$ cat src/rtl/user_input_pulse.sv
// -----------------------------------------------------------------------------
// user_input_pulse
//   Multi-channel conditioner for asynchronous push-buttons and switches.
//   Each channel runs the same chain, independently of the others:
//     synchroniser -> debouncer -> press FSM -> release detector.
//   The press FSM turns an accepted press into a single-cycle key_pulse.
//   The release detector turns an accepted release into a single-cycle
//   key_release.
//
//   Optional feature, selected by the macro USER_INPUT_REPEAT_EN:
//     defined   : a held key emits auto-repeat press pulses. The first repeat
//                 comes REPEAT_DELAY cycles after the press pulse; after that,
//                 one repeat every REPEAT_PERIOD cycles.
//     undefined : exactly one key_pulse per accepted press. REPEAT_* are
//                 ignored.
//
// Handshake: none. Every output is a free-running level or single-cycle strobe.
//
// Ports
//   clk          in   1    system clock, rising edge
//   rst          in   1    asynchronous reset, active low
//   key_in       in   N    raw asynchronous inputs, 1 = pressed
//   key_level    out  N    debounced level per channel
//   key_pulse    out  N    one-cycle pulse per accepted press (and each repeat)
//   key_release  out  N    one-cycle pulse per accepted release
//   key_any      out  1    OR of key_pulse
//   dbg_state    out  2*N  press FSM state per channel, bits [2*i+1:2*i]
//                          (0 = IDLE, 1 = PULSE, 2 = HELD)
// -----------------------------------------------------------------------------
module user_input_pulse #(
    parameter int N               = 4,
    parameter int SYNC_STAGES     = 2,
    parameter int DEBOUNCE_CYCLES = 16,
    parameter int REPEAT_DELAY    = 25_000_000,
    parameter int REPEAT_PERIOD   = 5_000_000
) (
    input  logic           clk,
    input  logic           rst,
    input  logic [N-1:0]   key_in,
    output logic [N-1:0]   key_level,
    output logic [N-1:0]   key_pulse,
    output logic [N-1:0]   key_release,
    output logic           key_any,
    output logic [2*N-1:0] dbg_state
);

    localparam int CNT_W = $clog2(DEBOUNCE_CYCLES + 1);

    typedef enum logic [1:0] {
        ST_IDLE  = 2'd0,
        ST_PULSE = 2'd1,
        ST_HELD  = 2'd2
    } state_e;

    if (N < 1)               begin : g_bad_n   $error("N must be >= 1");               end
    if (SYNC_STAGES < 2)     begin : g_bad_s   $error("SYNC_STAGES must be >= 2");     end
    if (DEBOUNCE_CYCLES < 1) begin : g_bad_d   $error("DEBOUNCE_CYCLES must be >= 1"); end
    if (REPEAT_DELAY < 2)    begin : g_bad_rd  $error("REPEAT_DELAY must be >= 2");    end
    if (REPEAT_PERIOD < 2)   begin : g_bad_rp  $error("REPEAT_PERIOD must be >= 2");   end

    assign key_any = |key_pulse;

    for (genvar g = 0; g < N; g++) begin : g_ch
        logic [SYNC_STAGES-1:0] sync_q;
        logic                   sync;
        logic                   stable_q, stable_d;
        logic [CNT_W-1:0]       cnt_q, cnt_d;
        logic                   stable_dly_q;
        logic                   release_q;
        state_e                 state_q, state_d;

        assign sync = sync_q[SYNC_STAGES-1];

        // Debouncer: any cycle in which sync agrees with stable restarts the
        // count. So only DEBOUNCE_CYCLES consecutive disagreeing cycles flip
        // stable.
        always_comb begin
            stable_d = stable_q;
            cnt_d    = cnt_q;
            if (sync == stable_q) begin
                cnt_d = '0;
            end else if (cnt_q == CNT_W'(DEBOUNCE_CYCLES - 1)) begin
                stable_d = sync;
                cnt_d    = '0;
            end else begin
                cnt_d = cnt_q + CNT_W'(1);
            end
        end

        always_ff @(posedge clk or negedge rst) begin
            if (!rst) begin
                sync_q       <= '0;
                stable_q     <= 1'b0;
                cnt_q        <= '0;
                stable_dly_q <= 1'b0;
                release_q    <= 1'b0;
                state_q      <= ST_IDLE;
            end else begin
                sync_q       <= {sync_q[SYNC_STAGES-2:0], key_in[g]};
                stable_q     <= stable_d;
                cnt_q        <= cnt_d;
                stable_dly_q <= stable_q;
                release_q    <= stable_dly_q & ~stable_q;
                state_q      <= state_d;
            end
        end

`ifdef USER_INPUT_REPEAT_EN
        localparam int REP_MAX = (REPEAT_DELAY > REPEAT_PERIOD) ? REPEAT_DELAY : REPEAT_PERIOD;
        localparam int REP_W   = (REP_MAX > 2) ? $clog2(REP_MAX) : 1;

        logic [REP_W-1:0] rep_cnt_q, rep_cnt_d;
        logic             first_q, first_d;
        logic [REP_W-1:0] rep_last;

        // rep_cnt is cleared on every entry to HELD, so it counts up from 0
        // and the PULSE cycle plus the clear cycle complete the interval.
        assign rep_last = first_q ? REP_W'(REPEAT_DELAY - 2) : REP_W'(REPEAT_PERIOD - 2);

        always_ff @(posedge clk or negedge rst) begin
            if (!rst) begin
                rep_cnt_q <= '0;
                first_q   <= 1'b0;
            end else begin
                rep_cnt_q <= rep_cnt_d;
                first_q   <= first_d;
            end
        end
`endif

        always_comb begin
            state_d = state_q;
`ifdef USER_INPUT_REPEAT_EN
            rep_cnt_d = rep_cnt_q;
            first_d   = first_q;
`endif
            case (state_q)
                ST_IDLE: begin
                    if (stable_q) begin
                        state_d = ST_PULSE;
`ifdef USER_INPUT_REPEAT_EN
                        first_d = 1'b1;
`endif
                    end
                end
                ST_PULSE: begin
                    if (stable_q) begin
                        state_d = ST_HELD;
`ifdef USER_INPUT_REPEAT_EN
                        rep_cnt_d = '0;
`endif
                    end else begin
                        state_d = ST_IDLE;
                    end
                end
                ST_HELD: begin
                    if (!stable_q) begin
                        state_d = ST_IDLE;
                    end
`ifdef USER_INPUT_REPEAT_EN
                    else if (rep_cnt_q == rep_last) begin
                        state_d = ST_PULSE;
                        first_d = 1'b0;
                    end else begin
                        rep_cnt_d = rep_cnt_q + REP_W'(1);
                    end
`endif
                end
                default: state_d = ST_IDLE;
            endcase
        end

        assign key_level[g]       = stable_q;
        assign key_pulse[g]       = (state_q == ST_PULSE);
        assign key_release[g]     = release_q;
        assign dbg_state[2*g +: 2] = state_q;
    end

endmodule

$ cat config.mk
export PLATFORM = ihp-sg13g2
export DESIGN_NAME = user_input_pulse
export DESIGN_NICKNAME = d
export VERILOG_FILES = /design/src/rtl/user_input_pulse.sv
export SDC_FILE = /design/constraint.sdc
export NUM_CORES = 1
export LEC_CHECK = 0
export ABC_AREA = 1
export CAP_MARGIN = 20
export CELL_PAD_IN_SITES_DETAIL_PLACEMENT = 0
export CELL_PAD_IN_SITES_GLOBAL_PLACEMENT = 1
export CORE_MARGIN = 30
export CORE_UTILIZATION = 44
export DETAILED_ROUTE_END_ITERATION = 16
export DONT_BUFFER_PORTS = 1
export GPL_ROUTABILITY_DRIVEN = 0
export PLACE_DENSITY_LB_ADDON = 0.3
export SLEW_MARGIN = 10
export SYNTH_ARGS = -nofsm -noshare
export SYNTH_HDL_FRONTEND = slang
export SYNTH_SLANG_ARGS = --single-unit
$ cat constraint.sdc
create_clock -name clk -period 0.8 [get_ports clk]
set_input_delay 0.12 -clock clk [delete_from_list [all_inputs] [get_ports clk]]
set_output_delay 0.12 -clock clk [all_outputs]
set_load 0.05 [all_outputs]
$ cat ihp-sg13g2_excerpts/config.mk
# Some lines of ihp-sg13g2/config.mk
# The design's config.mk overrides what is set with ?=.
export DONT_USE_CELLS += \
sg13g2_lgcp_1 \
sg13g2_sighold \
sg13g2_slgcp_1 \
sg13g2_dfrbp_2
export CORE_MARGIN ?= 17.5
export PLACE_DENSITY ?= 0.65
export MIN_ROUTING_LAYER    ?= Metal2
export MAX_ROUTING_LAYER    ?= Metal5
$ cat ihp-sg13g2_excerpts/tech.lef
# Some lines of ihp-sg13g2/lef/sg13g2_tech.lef
LAYER Metal2
  TYPE ROUTING ;
  DIRECTION VERTICAL ;
  PITCH 0.48 ;
  WIDTH 0.20 ;
END Metal2
LAYER Metal3
  TYPE ROUTING ;
  DIRECTION HORIZONTAL ;
  PITCH 0.42 ;
  WIDTH 0.20 ;
END Metal3
LAYER Metal4
  TYPE ROUTING ;
  DIRECTION VERTICAL ;
  PITCH 0.48 ;
  WIDTH 0.20 ;
END Metal4
LAYER Metal5
  TYPE ROUTING ;
  DIRECTION HORIZONTAL ;
  PITCH 0.42 ;
  WIDTH 0.20 ;
END Metal5
# Some lines of ihp-sg13g2/lef/sg13g2_stdcell.lef
SITE CoreSite
  CLASS CORE ;
  SIZE 0.48 BY 3.78 ;
END CoreSite
$ cat ihp-sg13g2_excerpts/setRC.tcl
# Some lines of ihp-sg13g2/setRC.tcl
# Resistance in kohm and capacitance in pF, per um of wire. Final timing uses extracted values instead.
set_layer_rc -layer Metal2 -resistance 2.53519E-03 -capacitance 1.69121E-04
set_layer_rc -layer Metal3 -resistance 1.54329E-03 -capacitance 1.82832E-04
set_layer_rc -layer Metal4 -resistance 6.31424E-04 -capacitance 1.66454E-04
set_layer_rc -layer Metal5 -resistance 6.84051E-04 -capacitance 8.57431E-05
set_wire_rc -signal -resistance 2.07259E-03 -capacitance 1.73072E-04
set_wire_rc -clock -resistance 2.48603E-03 -capacitance 1.44812E-04
$ cat ihp-sg13g2_excerpts/cells.lib
/* Parts of the Liberty data used for synthesis and timing (excerpt, values as in the source). It
   holds, for a selection of cell families, the type with the most instances after synthesis of the
   first run. It also covers part of the worst setup path after synthesis of the first run. Delay
   tables are given for some arcs of that path, cut to the rows and columns near its slews and
   loads. Other cells, attributes and tables are omitted. */
/* ihp-sg13g2/lib/sg13g2_stdcell_typ_1p20V_25C.lib */
library (sg13g2_stdcell_typ_1p20V_25C) {
  delay_model : table_lookup;
  capacitive_load_unit (1,pf);
  leakage_power_unit : "1pW";
  time_unit : "1ns";
  voltage_unit : "1V";
  nom_temperature : 25;
  nom_voltage : 1.2;
  operating_conditions (sg13g2_stdcell_typ_1p20V_25C) {
    process : 1;
    temperature : 25;
    voltage : 1.2;
  }
  lu_table_template (TIMING_DELAY_7x7ds1) {
    variable_1 : input_net_transition;
    variable_2 : total_output_net_capacitance;
  }
  cell (sg13g2_a21oi_1) {
    area : 9.072;
    cell_leakage_power : 114.477;
    pin (Y) {
      direction : "output";
      function : "!((A1*A2)+B1)";
      max_capacitance : 0.3;
    }
    pin (A1) {
      direction : "input";
      capacitance : 0.00301392;
      rise_capacitance : 0.00298592;
      fall_capacitance : 0.00304192;
    }
    pin (A2) {
      direction : "input";
      capacitance : 0.00304949;
      rise_capacitance : 0.00309582;
      fall_capacitance : 0.00300316;
    }
    pin (B1) {
      direction : "input";
      capacitance : 0.00287829;
      rise_capacitance : 0.0029488;
      fall_capacitance : 0.00280779;
    }
  }
  cell (sg13g2_dfrbpq_1) {
    area : 48.9888;
    cell_leakage_power : 510.516;
    pin (Q) {
      direction : "output";
      function : "IQ";
      max_capacitance : 0.3;
      timing () {
        related_pin : "CLK";
        timing_sense : non_unate;
        timing_type : rising_edge;
        cell_rise (TIMING_DELAY_7x7ds1) {
          index_1 ("0.0186, 0.0966");
          index_2 ("0.039, 0.0648, 0.108");
          values ( \
            "0.264872, 0.336742, 0.456284", \
            "0.303134, 0.374646, 0.494267" \
          );
        }
      }
    }
    pin (CLK) {
      direction : "input";
      capacitance : 0.00276968;
      rise_capacitance : 0.00296935;
      fall_capacitance : 0.00253673;
    }
    pin (D) {
      direction : "input";
      capacitance : 0.00141962;
      rise_capacitance : 0.00140953;
      fall_capacitance : 0.00142972;
    }
    pin (RESET_B) {
      direction : "input";
      capacitance : 0.00508666;
      rise_capacitance : 0.00509659;
      fall_capacitance : 0.00507838;
    }
    ff (IQ,IQN) {
      clear : "RESET_B'";
      clocked_on : "CLK";
      next_state : "D";
    }
  }
  cell (sg13g2_inv_1) {
    area : 5.4432;
    cell_leakage_power : 63.0032;
    pin (Y) {
      direction : "output";
      function : "!(A)";
      max_capacitance : 0.3;
      timing () {
        related_pin : "A";
        timing_sense : negative_unate;
        timing_type : combinational;
        cell_rise (TIMING_DELAY_7x7ds1) {
          index_1 ("0.0966, 0.174, 0.3294, 0.6408");
          index_2 ("0.001, 0.0234, 0.039");
          values ( \
            "0.0398334, 0.127379, 0.172342", \
            "0.0494593, 0.16103, 0.211237", \
            "0.06145, 0.213087, 0.276414", \
            "0.0755205, 0.288689, 0.374069" \
          );
        }
      }
    }
    pin (A) {
      direction : "input";
      capacitance : 0.00286745;
      rise_capacitance : 0.0029192;
      fall_capacitance : 0.00281571;
    }
  }
  cell (sg13g2_nand4_1) {
    area : 10.8864;
    pin (Y) {
      direction : "output";
      function : "!(A*B*C*D)";
      max_capacitance : 0.3;
      timing () {
        related_pin : "C";
        timing_sense : negative_unate;
        timing_type : combinational;
        cell_fall (TIMING_DELAY_7x7ds1) {
          index_1 ("0.0186, 0.0966, 0.174");
          index_2 ("0.039, 0.0648");
          values ( \
            "0.379621, 0.581898", \
            "0.410026, 0.612881", \
            "0.436788, 0.639716" \
          );
        }
      }
    }
    pin (A) {
      direction : "input";
      capacitance : 0.00287103;
      rise_capacitance : 0.00290247;
      fall_capacitance : 0.00283958;
    }
    pin (B) {
      direction : "input";
      capacitance : 0.00301034;
      rise_capacitance : 0.00310698;
      fall_capacitance : 0.00291369;
    }
    pin (C) {
      direction : "input";
      capacitance : 0.00302907;
      rise_capacitance : 0.00313842;
      fall_capacitance : 0.00291972;
    }
    pin (D) {
      direction : "input";
      capacitance : 0.00299934;
      rise_capacitance : 0.00312127;
      fall_capacitance : 0.00287742;
    }
  }
  cell (sg13g2_nor2_1) {
    area : 7.2576;
    cell_leakage_power : 82.9235;
    pin (Y) {
      direction : "output";
      function : "!(A+B)";
      max_capacitance : 0.3;
      timing () {
        related_pin : "A";
        timing_sense : negative_unate;
        timing_type : combinational;
        cell_fall (TIMING_DELAY_7x7ds1) {
          index_1 ("0.174, 0.3294");
          index_2 ("0.0234, 0.039, 0.0648, 0.108");
          values ( \
            "0.158645, 0.202051, 0.265063, 0.362905", \
            "0.21205, 0.267323, 0.343777, 0.45335" \
          );
        }
      }
    }
    pin (A) {
      direction : "input";
      capacitance : 0.00304068;
      rise_capacitance : 0.00301218;
      fall_capacitance : 0.00306918;
    }
    pin (B) {
      direction : "input";
      capacitance : 0.00291906;
      rise_capacitance : 0.00299277;
      fall_capacitance : 0.00284534;
    }
  }
}
## Use of the excerpt's cells after synthesis of the first run

Instances and area:

| library cell | number | area of all instances (µm²) |
|---|---|---|
| dfrbpq_1 | 48 | 2351.5 |
| inv_1 | 31 | 168.7 |
| nor2_1 | 27 | 196.0 |
| a21oi_1 | 8 | 72.6 |
| nand4_1 | 1 | 10.9 |
| other types (9) | 61 | 577.0 |
| all cells | 176 | 3376.6 |

## Slew, load and delay along the worst setup path after synthesis of the first run

No wires, ideal clock.

| launch | value |
|---|---|
| path type | register to output |
| clock arrival at the launching flip-flop | 0.0000 ns |

Arc by arc:

| library cell | pins | edges | input transition (ns) | load capacitance (pF) | arc delay (ns) | arrival at the output (ns) |
|---|---|---|---|---|---|---|
| dfrbpq_1 | CLK->Q | rise->rise | 0.0000 | 0.0591 | 0.3119 | 0.3119 |
| nor2_1 | A->Y | rise->fall | 0.2463 | 0.0528 | 0.2695 | 0.5814 |
| inv_1 | A->Y | fall->rise | 0.2088 | 0.0061 | 0.0797 | 0.6611 |
| nand4_1 | C->Y | rise->fall | 0.0657 | 0.0500 | 0.4844 | 1.1454 |

| at the end point | value |
|---|---|
| data arrival time | 1.1454 ns |
| data required time | 0.6800 ns |
| path slack | -0.4654 ns |

==> summary.md, run 1 <==
| Metric | Value |
|---|---|
| Status | `complete, but fails checks` |
| Failing checks | `max-fanout violations, negative setup slack` |
| FF/Latch Area | `2373 µm²` |
| Commonest cells post-synth | `dfrbpq_1 (48), inv_1 (31), nor2_1 (27), nor2b_1 (12), nor3_1 (12)` |
| DR WL Metal3 | `~2300 µm` |
| XOR/XNOR Fraction of Synth Area | `0.01720` |
| Top-count cell post-synth | `dfrbpq_1` |
| H-tree levels | `3` |
| CP bufs+invs | `1` |
| Synth area leader | `dfrbpq_1` |
| Crit-path slowest cell | `dlygate4sd3_1` |
| Worst Hold Class | `register to register` |
| Reg2Reg Setup Slack | `0.06 ns` |
| Gr usage total | `0.03259` |
| Largest family of logic cells by synthesized area | `simple AND/OR/NAND/NOR gates` |
| Worst-path fanout max | `21` |
| Share of the clock period used by the worst path | `1.160` |
| Worst Max-Slew Pin Slew | `0.5835 ns` |
| Netlist cell types | `14` |
| CP Data Arrival Time | `~0.87 ns` |
| Drt drc | `0` |
| Syn Inst Count | `176` |
| Metal2 WL | `just under 3000 µm` |
| Clock transition at path regs | `about 0.050 ns` |
| Synthesized flop and latch total | `48` |
| Mux share of post-synthesis cell area | `0` |
| Simple-gate share of the synthesized area | `0.1870` |
| Placed wire-length estimate | `3647 µm` |
| Startpoint of the worst register-to-register path | `g_ch[2].cnt_q[0]$_DFF_PN0_` |
| Grt ovf | `0` |
| Worst r2r path cells | `3` |
| Max incr delay on CP | `0.75 ns` |
| Share of post-route cells with drive strength above 1 | `0.2523` |
| # nets final | `219` |
| Power Density | `1105 nW/µm²` |
| Fmax | `between 1000 and 1500 MHz` |
| Worst vdd ir | `6025 µV` |
| Placeable Area | `between 7000 and 8000 µm²` |
| Clock tree from TritonCTS | `built` |
| Final Util | `0.5323` |
| Antenna cell count | `0` |
| CP required | `~0.74 ns` |
| P_leak | `0.2474 µW` |
| Die area | `21790 µm²` |
| Synthesis-to-finish area growth | `19.72%` |
| Bufs on Longest Clock Path | `2` |
| Synth top area share | `0.6964` |
| Post-Syn Area | `3377 µm²` |
| Setup Skew | `a little under 0.006 ns` |
| CTS Buf Count | `9` |
| Syn_nets | `182` |
| Hold Vio Cnt, Final | `0` |
| Largest delay share family, worst path | `buffers and inverters` |
| MaxCap Viol Count | `0` |
| IO Pins | `27` |
| Filler cell count in the final layout | `416` |
| Metal4 Wirelength | `35 µm` |
| Routed via count | `1218` |
| Synth Flop Type | `dfrbpq_1` |
| Sequential share of the synthesized area | `0.6964` |
| Synth Area per Inst | `19.19 µm²` |
| Slew Viols, Final | `0` |
| Antenna violations before repair | `0` |
| Initial DRC count | `47` |
| Rel. slew slack | `0.7673` |
| Initial Util | `0.4446` |
| Clock root buffer | `buf_4` |
| Drt pass-1 iters | `4` |
| Overall die height | `147.6 µm` |
| CP Class | `primary input to asynchronous set/reset pin` |
| CP Cell Sequence | `dlygate4sd3_1` |
| Max-fanout violation count | `2` |
| IO buf count | `0` |
| Synth warnings | `1` |
| WL/cell | `24.11 µm` |
| Design Power | `4467 µW` |
| Compound-Gate Fraction of Synth Area | `0.03224` |
| Clk Latency, worst-skew pair | `0.23 ns` |
| Max Used Layer | `Metal4` |
| Routed Antenna Nets | `0` |
| Row count | `23` |
| Crit path from | `rst` |
| Number of global-route vias before repair | `1214` |
| Post-DR vias/cell | `roughly 5.6` |
| Die width | `about 150 µm` |
| Total Routed Length | `5256 µm` |
| First-pass GRT wire length | `between 7000 and 8000 µm` |
| Final setup violation count | `25` |
| Startpoint Class | `primary input` |
| Crit path depth | `1` |
| Worst Setup End Kind | `asynchronous set/reset pin` |
| Tmin final | `0.9283 ns` |
| Critical path endpoint | `g_ch[2].cnt_q[2]$_DFF_PN0_` |
| RSZ-0062 raised after global routing | `yes` |
| Ranking of synthesized cells by area | `dfrbpq_1 (70%), nor2_1 (5.8%), inv_1 (5.0%)` |
| Largest net degree at the start of global routing | `49` |
| # Taps | `0` |
| TritonCTS Sinks | `48` |
| Reg-to-reg endpoint | `g_ch[2].cnt_q[3]$_DFF_PN0_` |
| Multi-input gate area | `818.3 µm²` |
| Setup ws final | `-0.1283 ns` |
[worst min path at each step]
stage	startpoint	cells past startpoint	slack (ns)	endpoint
after floorplan	key_in[0]	0	0.15	g_ch[0].sync_q[0]$_DFF_PN0_
final	g_ch[0].sync_q[0]$_DFF_PN0_	0	0.20	g_ch[0].sync_q[1]$_DFF_PN0_
after global placement	key_in[1]	0	0.15	g_ch[1].sync_q[0]$_DFF_PN0_
after detailed placement	key_in[1]	0	0.15	g_ch[1].sync_q[0]$_DFF_PN0_
after global routing	g_ch[0].sync_q[0]$_DFF_PN0_	0	0.20	g_ch[0].sync_q[1]$_DFF_PN0_
after CTS	rst	0	0.005	g_ch[1].cnt_q[4]$_DFF_PN0_
[stage by stage]
step	hold slack, ns	instance area (µm²)	setup slack (ns)	instances	TNS, ns
after floorplan	0.1522	3409	-0.2383	176	-0.2383
after global placement	0.1526	3500	0.1285	185	0
after detailed placement	0.1526	3500	0.07363	185	0
after CTS	0.005003	3808	-0.1113	207	-0.3054
after global routing	0.2018	4042	-0.1674	218	-3.670
final	0.1974	4042	-0.1283	218	-2.822
[layout make-up]
type | count | share of cell area
Clock buffer | 16 | 0.04488
Inverter | 31 | 0.04578
Timing Repair Buffer | 34 | 0.1198
Multi-Input combinational cell | 89 | 0.2024
Sequential cell | 48 | 0.5871
[cells in the final DEF (no fill, tap or decap)]
master	Yosys	layout
a21oi_1	8	8
buf_1	8	13
buf_2	0	7
buf_4	0	14
buf_8	0	6
dfrbpq_1	48	36
dfrbpq_2	0	12
dlygate4sd3_1	0	10
inv_1	31	24
inv_2	0	6
inv_4	0	1
nand2_1	7	7
nand2b_1	2	1
nand2b_2	0	1
nand3_1	8	8
nand4_1	1	1
nor2_1	27	24
nor2_2	0	3
nor2b_1	12	11
nor2b_2	0	1
nor3_1	12	12
nor3_2	4	4
o21ai_1	4	4
xor2_1	4	4
[report_power, final]
part	internal, µW	switching [µW]
sequential	3290	27.4
clock	512	513
combinational	58.0	66.4
total	3860	606
[flip-flops by register name, indices dropped and copies added (netlist names)]
name / count
g_ch.state_q: 8
g_ch.sync_q: 8
g_ch.cnt_q: 20
g_ch.stable_dly_q: 4
g_ch.stable_q: 4
g_ch.release_q: 4
[cells by family after synthesis]
logic type	count (synthesis)
XOR/XNOR	4
AND/OR/NAND/NOR	73
flip-flops	48
AO/OA/AOI/OAI	12
buffers and inverters	39
[layer usage]
| metal | vias to the layer above | GRT usage |
|---|---|---|
| Metal2 | 545 | 0.08087 |
| Metal3 | 10 | 0.05244 |
| Metal5 | - | 0 |
| Metal4 | 0 | 0 |
| Metal1 | 663 | - |
[repair_timing]
action	in CTS	in global routing
gates resized for setup	14	25
setup buffers	2	5
pin swaps	3	4
endpoints found under the setup margin	10	18
hold buffers	4	6
endpoints found under the hold margin	4	4
Note: power is estimated with default switching activity, not from simulation.
==> inputs of run 2 (changes only) <==
CORE_MARGIN = default   (was 30)
TNS_END_PERCENT = 5   (was default)
==> summary.md, run 2 (synthesis results as in run 1) <==
| Metric | Value |
|---|---|
| Crit-path slowest cell | `dfrbpq_2` |
| MaxCap Viol Count | `0` |
| Bufs on Longest Clock Path | `2` |
| Clock root buffer | `buf_4` |
| Placeable Area | `7225 µm²` |
| Gr usage total | `0.04555` |
| Post-DR vias/cell | `5.553` |
| Crit path from | `g_ch[2].state_q[0]$_DFFE_PN0P_` |
| CP required | `around 0.68 ns` |
| Grt ovf | `0` |
| Max incr delay on CP | `0.19 ns` |
| IO Pins | `27` |
| Reg2Reg Setup Slack | `0.09 ns` |
| # nets final | `218` |
| Clock transition at path regs | `0.05 ns` |
| Commonest non-fill, non-tap cell in the layout | `dfrbpq_1` |
| CP Class | `register to output pin` |
| Initial Util | `0.4674` |
| Reg-to-reg endpoint | `g_ch[2].cnt_q[3]$_DFF_PN0_` |
| Largest net degree at the start of global routing | `35` |
| Most frequent cells in the layout | `dfrbpq_1 (37), inv_1 (25), nor2_1 (24)` |
| Rel. slew slack | `0.9047` |
| CTS Buf Count | `9` |
| Worst Hold Class | `primary input to asynchronous set/reset pin` |
| Largest delay share family, worst path | `buffers and inverters` |
| Failing checks | `negative hold slack, negative setup slack` |
| Critical path endpoint | `key_any` |
| Share of post-route cells with drive strength above 1 | `0.2120` |
| P_leak | `0.2262 µW` |
| Final Util | `0.5465` |
| Fmax | `between 1000 and 1500 MHz` |
| Number of global-route vias before repair | `1240` |
| Die width | `122.6 µm` |
| Clk Latency, worst-skew pair | `between 0.2 and 0.25 ns` |
| Final setup violation count | `4` |
| Routed via count | `1205` |
| Routed Antenna Nets | `0` |
| H-tree levels | `3` |
| Startpoint Class | `register` |
| RSZ-0062 raised after global routing | `yes` |
| Worst Setup End Kind | `output pin` |
| First-pass GRT wire length | `around 7500 µm` |
| Cell Area, Placed | `about 3500 µm²` |
| CP Cell Sequence | `inv_2 -> nor2_2 -> inv_2 -> nand4_1 -> buf_4` |
| Crit path depth | `5` |
| Max-fanout violation count | `0` |
| Tmin final | `between 0.8 and 0.9 ns` |
| Startpoint of the worst register-to-register path | `g_ch[2].cnt_q[0]$_DFF_PN0_` |
| Worst r2r path cells | `3` |
| Hold Vio Cnt, Final | `19` |
| Total Routed Length | `4688 µm` |
| Clock tree from TritonCTS | `built` |
| Cts-stage hold buffer count | `7` |
| Drt pass-1 iters | `4` |
| Antenna cell count | `0` |
| Overall die height | `122.6 µm` |
| WL/cell | `21.60 µm` |
| Setup ws final | `-0.08952 ns` |
| Worst hold margin | `-0.008426 ns` |
| Status | `complete, but fails checks` |
| Die area | `15030 µm²` |
| # Taps | `0` |
| Register name with the most flops | `g_ch.cnt_q` |
| Worst-path fanout max | `2` |
| Drt drc | `0` |
| Row count | `22` |
| Antenna violations before repair | `0` |
| Initial DRC count | `44` |
| Share of the clock period used by the worst path | `1.112` |
| TritonCTS Sinks | `48` |
| Worst Max-Slew Pin Slew | `0.2390 ns` |
| Top Registers | `g_ch.cnt_q: 20 flops, g_ch.state_q: 8 flops, g_ch.sync_q: 8 flops` |
| CP bufs+invs | `3` |
| CP Data Arrival Time | `0.77 ns` |
| Slew Viols, Final | `0` |
| Power Density | `1126 nW/µm²` |
| CP most frequent cell | `inv_2` |
| IO buf count | `0` |
| Synthesis-to-finish area growth | `16.93%` |
| Worst vdd ir | `5142 µV` |
| Max reg flops | `20` |
| Fin area | `3948 µm²` |
| Placed wire-length estimate | `3088 µm` |
| Setup Skew | `0.005009 ns` |
[run 2: changes by cell type in the layout (fill, tap and decap cells not counted), sizes merged]
cell / change
buf: +2
dlygate4sd3: -3
[run 2: cell type report]
cell class              instances  area [µm²]
multi-input cells              89       814.7
clock buffers                  16       181.4
fillers                       389        3277
repair buffers                 33       401.0
flip-flops and latches         48        2371
inverters                      31       179.6
[run 2: worst min-delay path by stage]
stage / startpoint / endpoint / slack, ns / cells past startpoint
global route: rst / g_ch[3].sync_q[1]$_DFF_PN0_ / -0.02 / 0
floorplan: key_in[0] / g_ch[0].sync_q[0]$_DFF_PN0_ / 0.15 / 0
finish: rst / g_ch[2].cnt_q[4]$_DFF_PN0_ / -0.008 / 0
global placement: key_in[2] / g_ch[2].sync_q[0]$_DFF_PN0_ / 0.15 / 0
detailed placement: key_in[2] / g_ch[2].sync_q[0]$_DFF_PN0_ / 0.15 / 0
CTS: rst / g_ch[2].sync_q[1]$_DFF_PN0_ / 0.001 / 0
[run 2: layer usage]
metal	vias up	track usage	part of all wire	wire length (µm)
Metal5	-	0	0	0
Metal1	658	-	-	-
Metal3	11	0.07351	0.48	2230
Metal2	536	0.1136	0.52	2425
Metal4	0	0	0.0070	33
[run 2: timing repair]
item,CTS,global route
cloned,0,0
setup buffers,6,1
pin swaps,3,2
endpoints found under the hold margin,6,31
resized for setup,10,15
endpoints found under the setup margin,10,22
[run 2: per-stage QoR]
step / hold WS, ns / setup slack, ns / total power (µW) / std cells / setup TNS [ns]
final: -0.008426 / -0.08952 / 4445 / 217 / -0.2314
after global routing: -0.01667 / -0.1651 / 4593 / 217 / -0.6854
after floorplan: 0.1522 / -0.2383 / 3406 / 176 / -0.2383
after global placement: 0.1524 / 0.09984 / 3416 / 185 / 0
after CTS: 0.001240 / -0.09897 / 4479 / 214 / -0.3598
after detailed placement: 0.1524 / 0.07111 / 3423 / 185 / 0
[run 2: power breakdown]
| part | internal [µW] | switching, µW |
|---|---|---|
| combinational | 50.5 | 47.0 |
| sequential | 3290 | 26.3 |
| clock | 512 | 517 |
[run 2: worst reg2reg max path, stage delays in order, from the launching register on]
cell	delay (ns)
dfrbpq_1	0.22
nand3_1	0.16
o21ai_1	0.16
a21oi_1	0.05
==> inputs of run 3 (changes only) <==
CORE_MARGIN = 30   (was default)
CTS_CLUSTER_SIZE = 7   (was default)
==> summary.md, run 3 (synthesis results as in run 1) <==
| Metric | Value |
|---|---|
| Status | `complete, but fails checks` |
| Failing checks | `max-fanout violations, negative setup slack` |
| P_leak | `0.2482 µW` |
| Sw Share | `0.1354` |
| First-pass GRT wire length | `between 7000 and 8000 µm` |
| Power Density | `around 1100 nW/µm²` |
| Antenna cell count | `0` |
| Crit-path slowest cell | `dlygate4sd3_1` |
| Initial DRC count | `55` |
| CP required | `0.74 ns` |
| Max reg flops | `20` |
| Most frequent cells in the layout | `dfrbpq_1 (36), inv_1 (25), nor2_1 (24)` |
| # nets final | `217` |
| CP Class | `primary input to asynchronous set/reset pin` |
| Cell Area, Placed | `~3500 µm²` |
| Max incr delay on CP | `between 0.7 and 0.8 ns` |
| Rel. slew slack | `0.7680` |
| Slew Viols, Final | `0` |
| MaxCap Viol Count | `0` |
| Clk network pwr share | `0.229` |
| Worst Setup End Kind | `asynchronous set/reset pin` |
| CP bufs+invs | `1` |
| Worst Hold Class | `register to register` |
| Commonest non-fill, non-tap cell in the layout | `dfrbpq_1` |
| Overall die height | `147.6 µm` |
| Clock transition at path regs | `0.05 ns` |
| P_int | `3860 µW` |
| Hold Vio Cnt, Final | `0` |
| Net switching power | `604.2 µW` |
| Grt ovf | `0` |
| Sequential power share | `0.743` |
| Worst vdd ir | `6072 µV` |
| Max-fanout violation count | `2` |
| RSZ-0062 raised after global routing | `yes` |
| Clk Latency, worst-skew pair | `0.23 ns` |
| Die area | `21790 µm²` |
| Row count | `23` |
| Tmin final | `approximately 0.93 ns` |
| Clock root buffer | `buf_4` |
| Final setup violation count | `24` |
| Setup Skew | `about 0.0056 ns` |
| Clock tree from TritonCTS | `built` |
| Number of global-route vias before repair | `approximately 1200` |
| Top Registers | `g_ch.cnt_q: 20 flops, g_ch.state_q: 8 flops, g_ch.sync_q: 8 flops` |
| Drt drc | `0` |
| CP Cell Sequence | `dlygate4sd3_1` |
| Register name with the most flops | `g_ch.cnt_q` |
| IO Pins | `27` |
| FF/Latch Area | `2373 µm²` |
| Largest delay share family, worst path | `buffers and inverters` |
| Gr usage total | `0.03250` |
| Initial Util | `0.4446` |
| Placed wire-length estimate | `about 3600 µm` |
| Setup ws final | `-0.1276 ns` |
| Routed via count | `1202` |
| # Taps | `0` |
| TritonCTS Sinks | `48` |
| Worst-path fanout max | `21` |
| Antenna violations before repair | `0` |
| Share of post-route cells with drive strength above 1 | `0.2454` |
| Worst hold margin | `0.1975 ns` |
| Largest net degree at the start of global routing | `49` |
| Routed Antenna Nets | `0` |
| WL/cell | `24.39 µm` |
| Die width | `147.6 µm` |
| Part of the power in combinational logic | `0.028` |
| Total Routed Length | `5268 µm` |
| Worst Max-Slew Pin Slew | `0.5818 ns` |
| Bufs on Longest Clock Path | `2` |
| Placeable Area | `7595 µm²` |
| Filler cell count in the final layout | `between 400 and 500` |
| H-tree levels | `3` |
| CTS Buf Count | `9` |
| CP Data Arrival Time | `approximately 0.87 ns` |
| Fin area | `4010 µm²` |
| IO buf count | `0` |
| Share of the clock period used by the worst path | `1.160` |
| Synthesis-to-finish area growth | `18.75%` |
| Startpoint Class | `primary input` |
| Multi-input gate area | `just over 800 µm²` |
| Drt pass-1 iters | `4` |
| Setup WS pre-CTS | `0.07363 ns` |
| Fmax | `roughly 1100 MHz` |
| Post-DR vias/cell | `5.565` |
-- run 3: cell count changes in the layout (fill, tap and decap cells not counted) --
cell and change:
dfrbpq_2 +1, buf_8 +2, buf_1 -10, buf_2 +4
dlygate4sd3_1 +3, dfrbpq_1 -1
-- run 3: cell type report --
class | count | area share
Clock buffer | 16 | 0.04525
Inverter | 31 | 0.04480
Multi-Input combinational cell | 89 | 0.2032
Sequential cell | 48 | 0.5919
Timing Repair Buffer | 32 | 0.1149
-- run 3: repair_timing --
action | CTS | global route
setup buffers | 1 | 4
hold buffers | 4 | 6
endpoints found under the setup margin | 10 | 18
endpoints found under the hold margin | 4 | 4
gates resized for setup | 11 | 24
pin swaps | 1 | 4
-- run 3: per-stage QoR --
stage                       util  TNS (ns)  cells  power (µW)
after floorplan                -   -0.2383    176        3406
after global placement    0.4608         0    185        3416
after detailed placement  0.4608         0    185        3423
after CTS                 0.4988   -0.3473    206        4465
after global routing      0.5280    -3.616    216        4601
final                     0.5280    -2.762    216        4464
-- run 3: per-layer routing --
metal   track usage  wire (µm)  part of all wire  up-vias
Metal4            0         40            0.0076        0
Metal1            -          -                 -      659
Metal5            0          0                 0        -
Metal3      0.05211       2242              0.43       10
Metal2      0.08087       2986              0.57      533
-- run 3: final timing paths --
kind / start / endpoint / depth (start not counted) / slack [ns]
setup / recovery: rst / g_ch[2].cnt_q[0]$_DFF_PN0_ / 1 / -0.13
hold / removal: g_ch[0].sync_q[0]$_DFF_PN0_ / g_ch[0].sync_q[1]$_DFF_PN0_ / 0 / 0.20
setup reg to reg: g_ch[2].cnt_q[0]$_DFF_PN0_ / g_ch[2].cnt_q[3]$_DFF_PN0_ / 3 / 0.06
hold reg to reg: g_ch[0].sync_q[0]$_DFF_PN0_ / g_ch[0].sync_q[1]$_DFF_PN0_ / 0 / 0.20
max in group clk: g_ch[3].state_q[0]$_DFFE_PN0P_ / key_any / 5 / -0.09
min in group asynchronous: rst / g_ch[1].sync_q[0]$_DFF_PN0_ / 1 / 0.44
-- run 3: power by group through the flow --
stage               clock [µW]  combinational (µW)  sequential, µW
floorplan                    0                53.1            3350
CTS                       1070                75.8            3320
detailed placement           0                63.7            3360
finish                    1020                 123            3320
global placement             0                59.2            3360
global route              1150                 135            3320
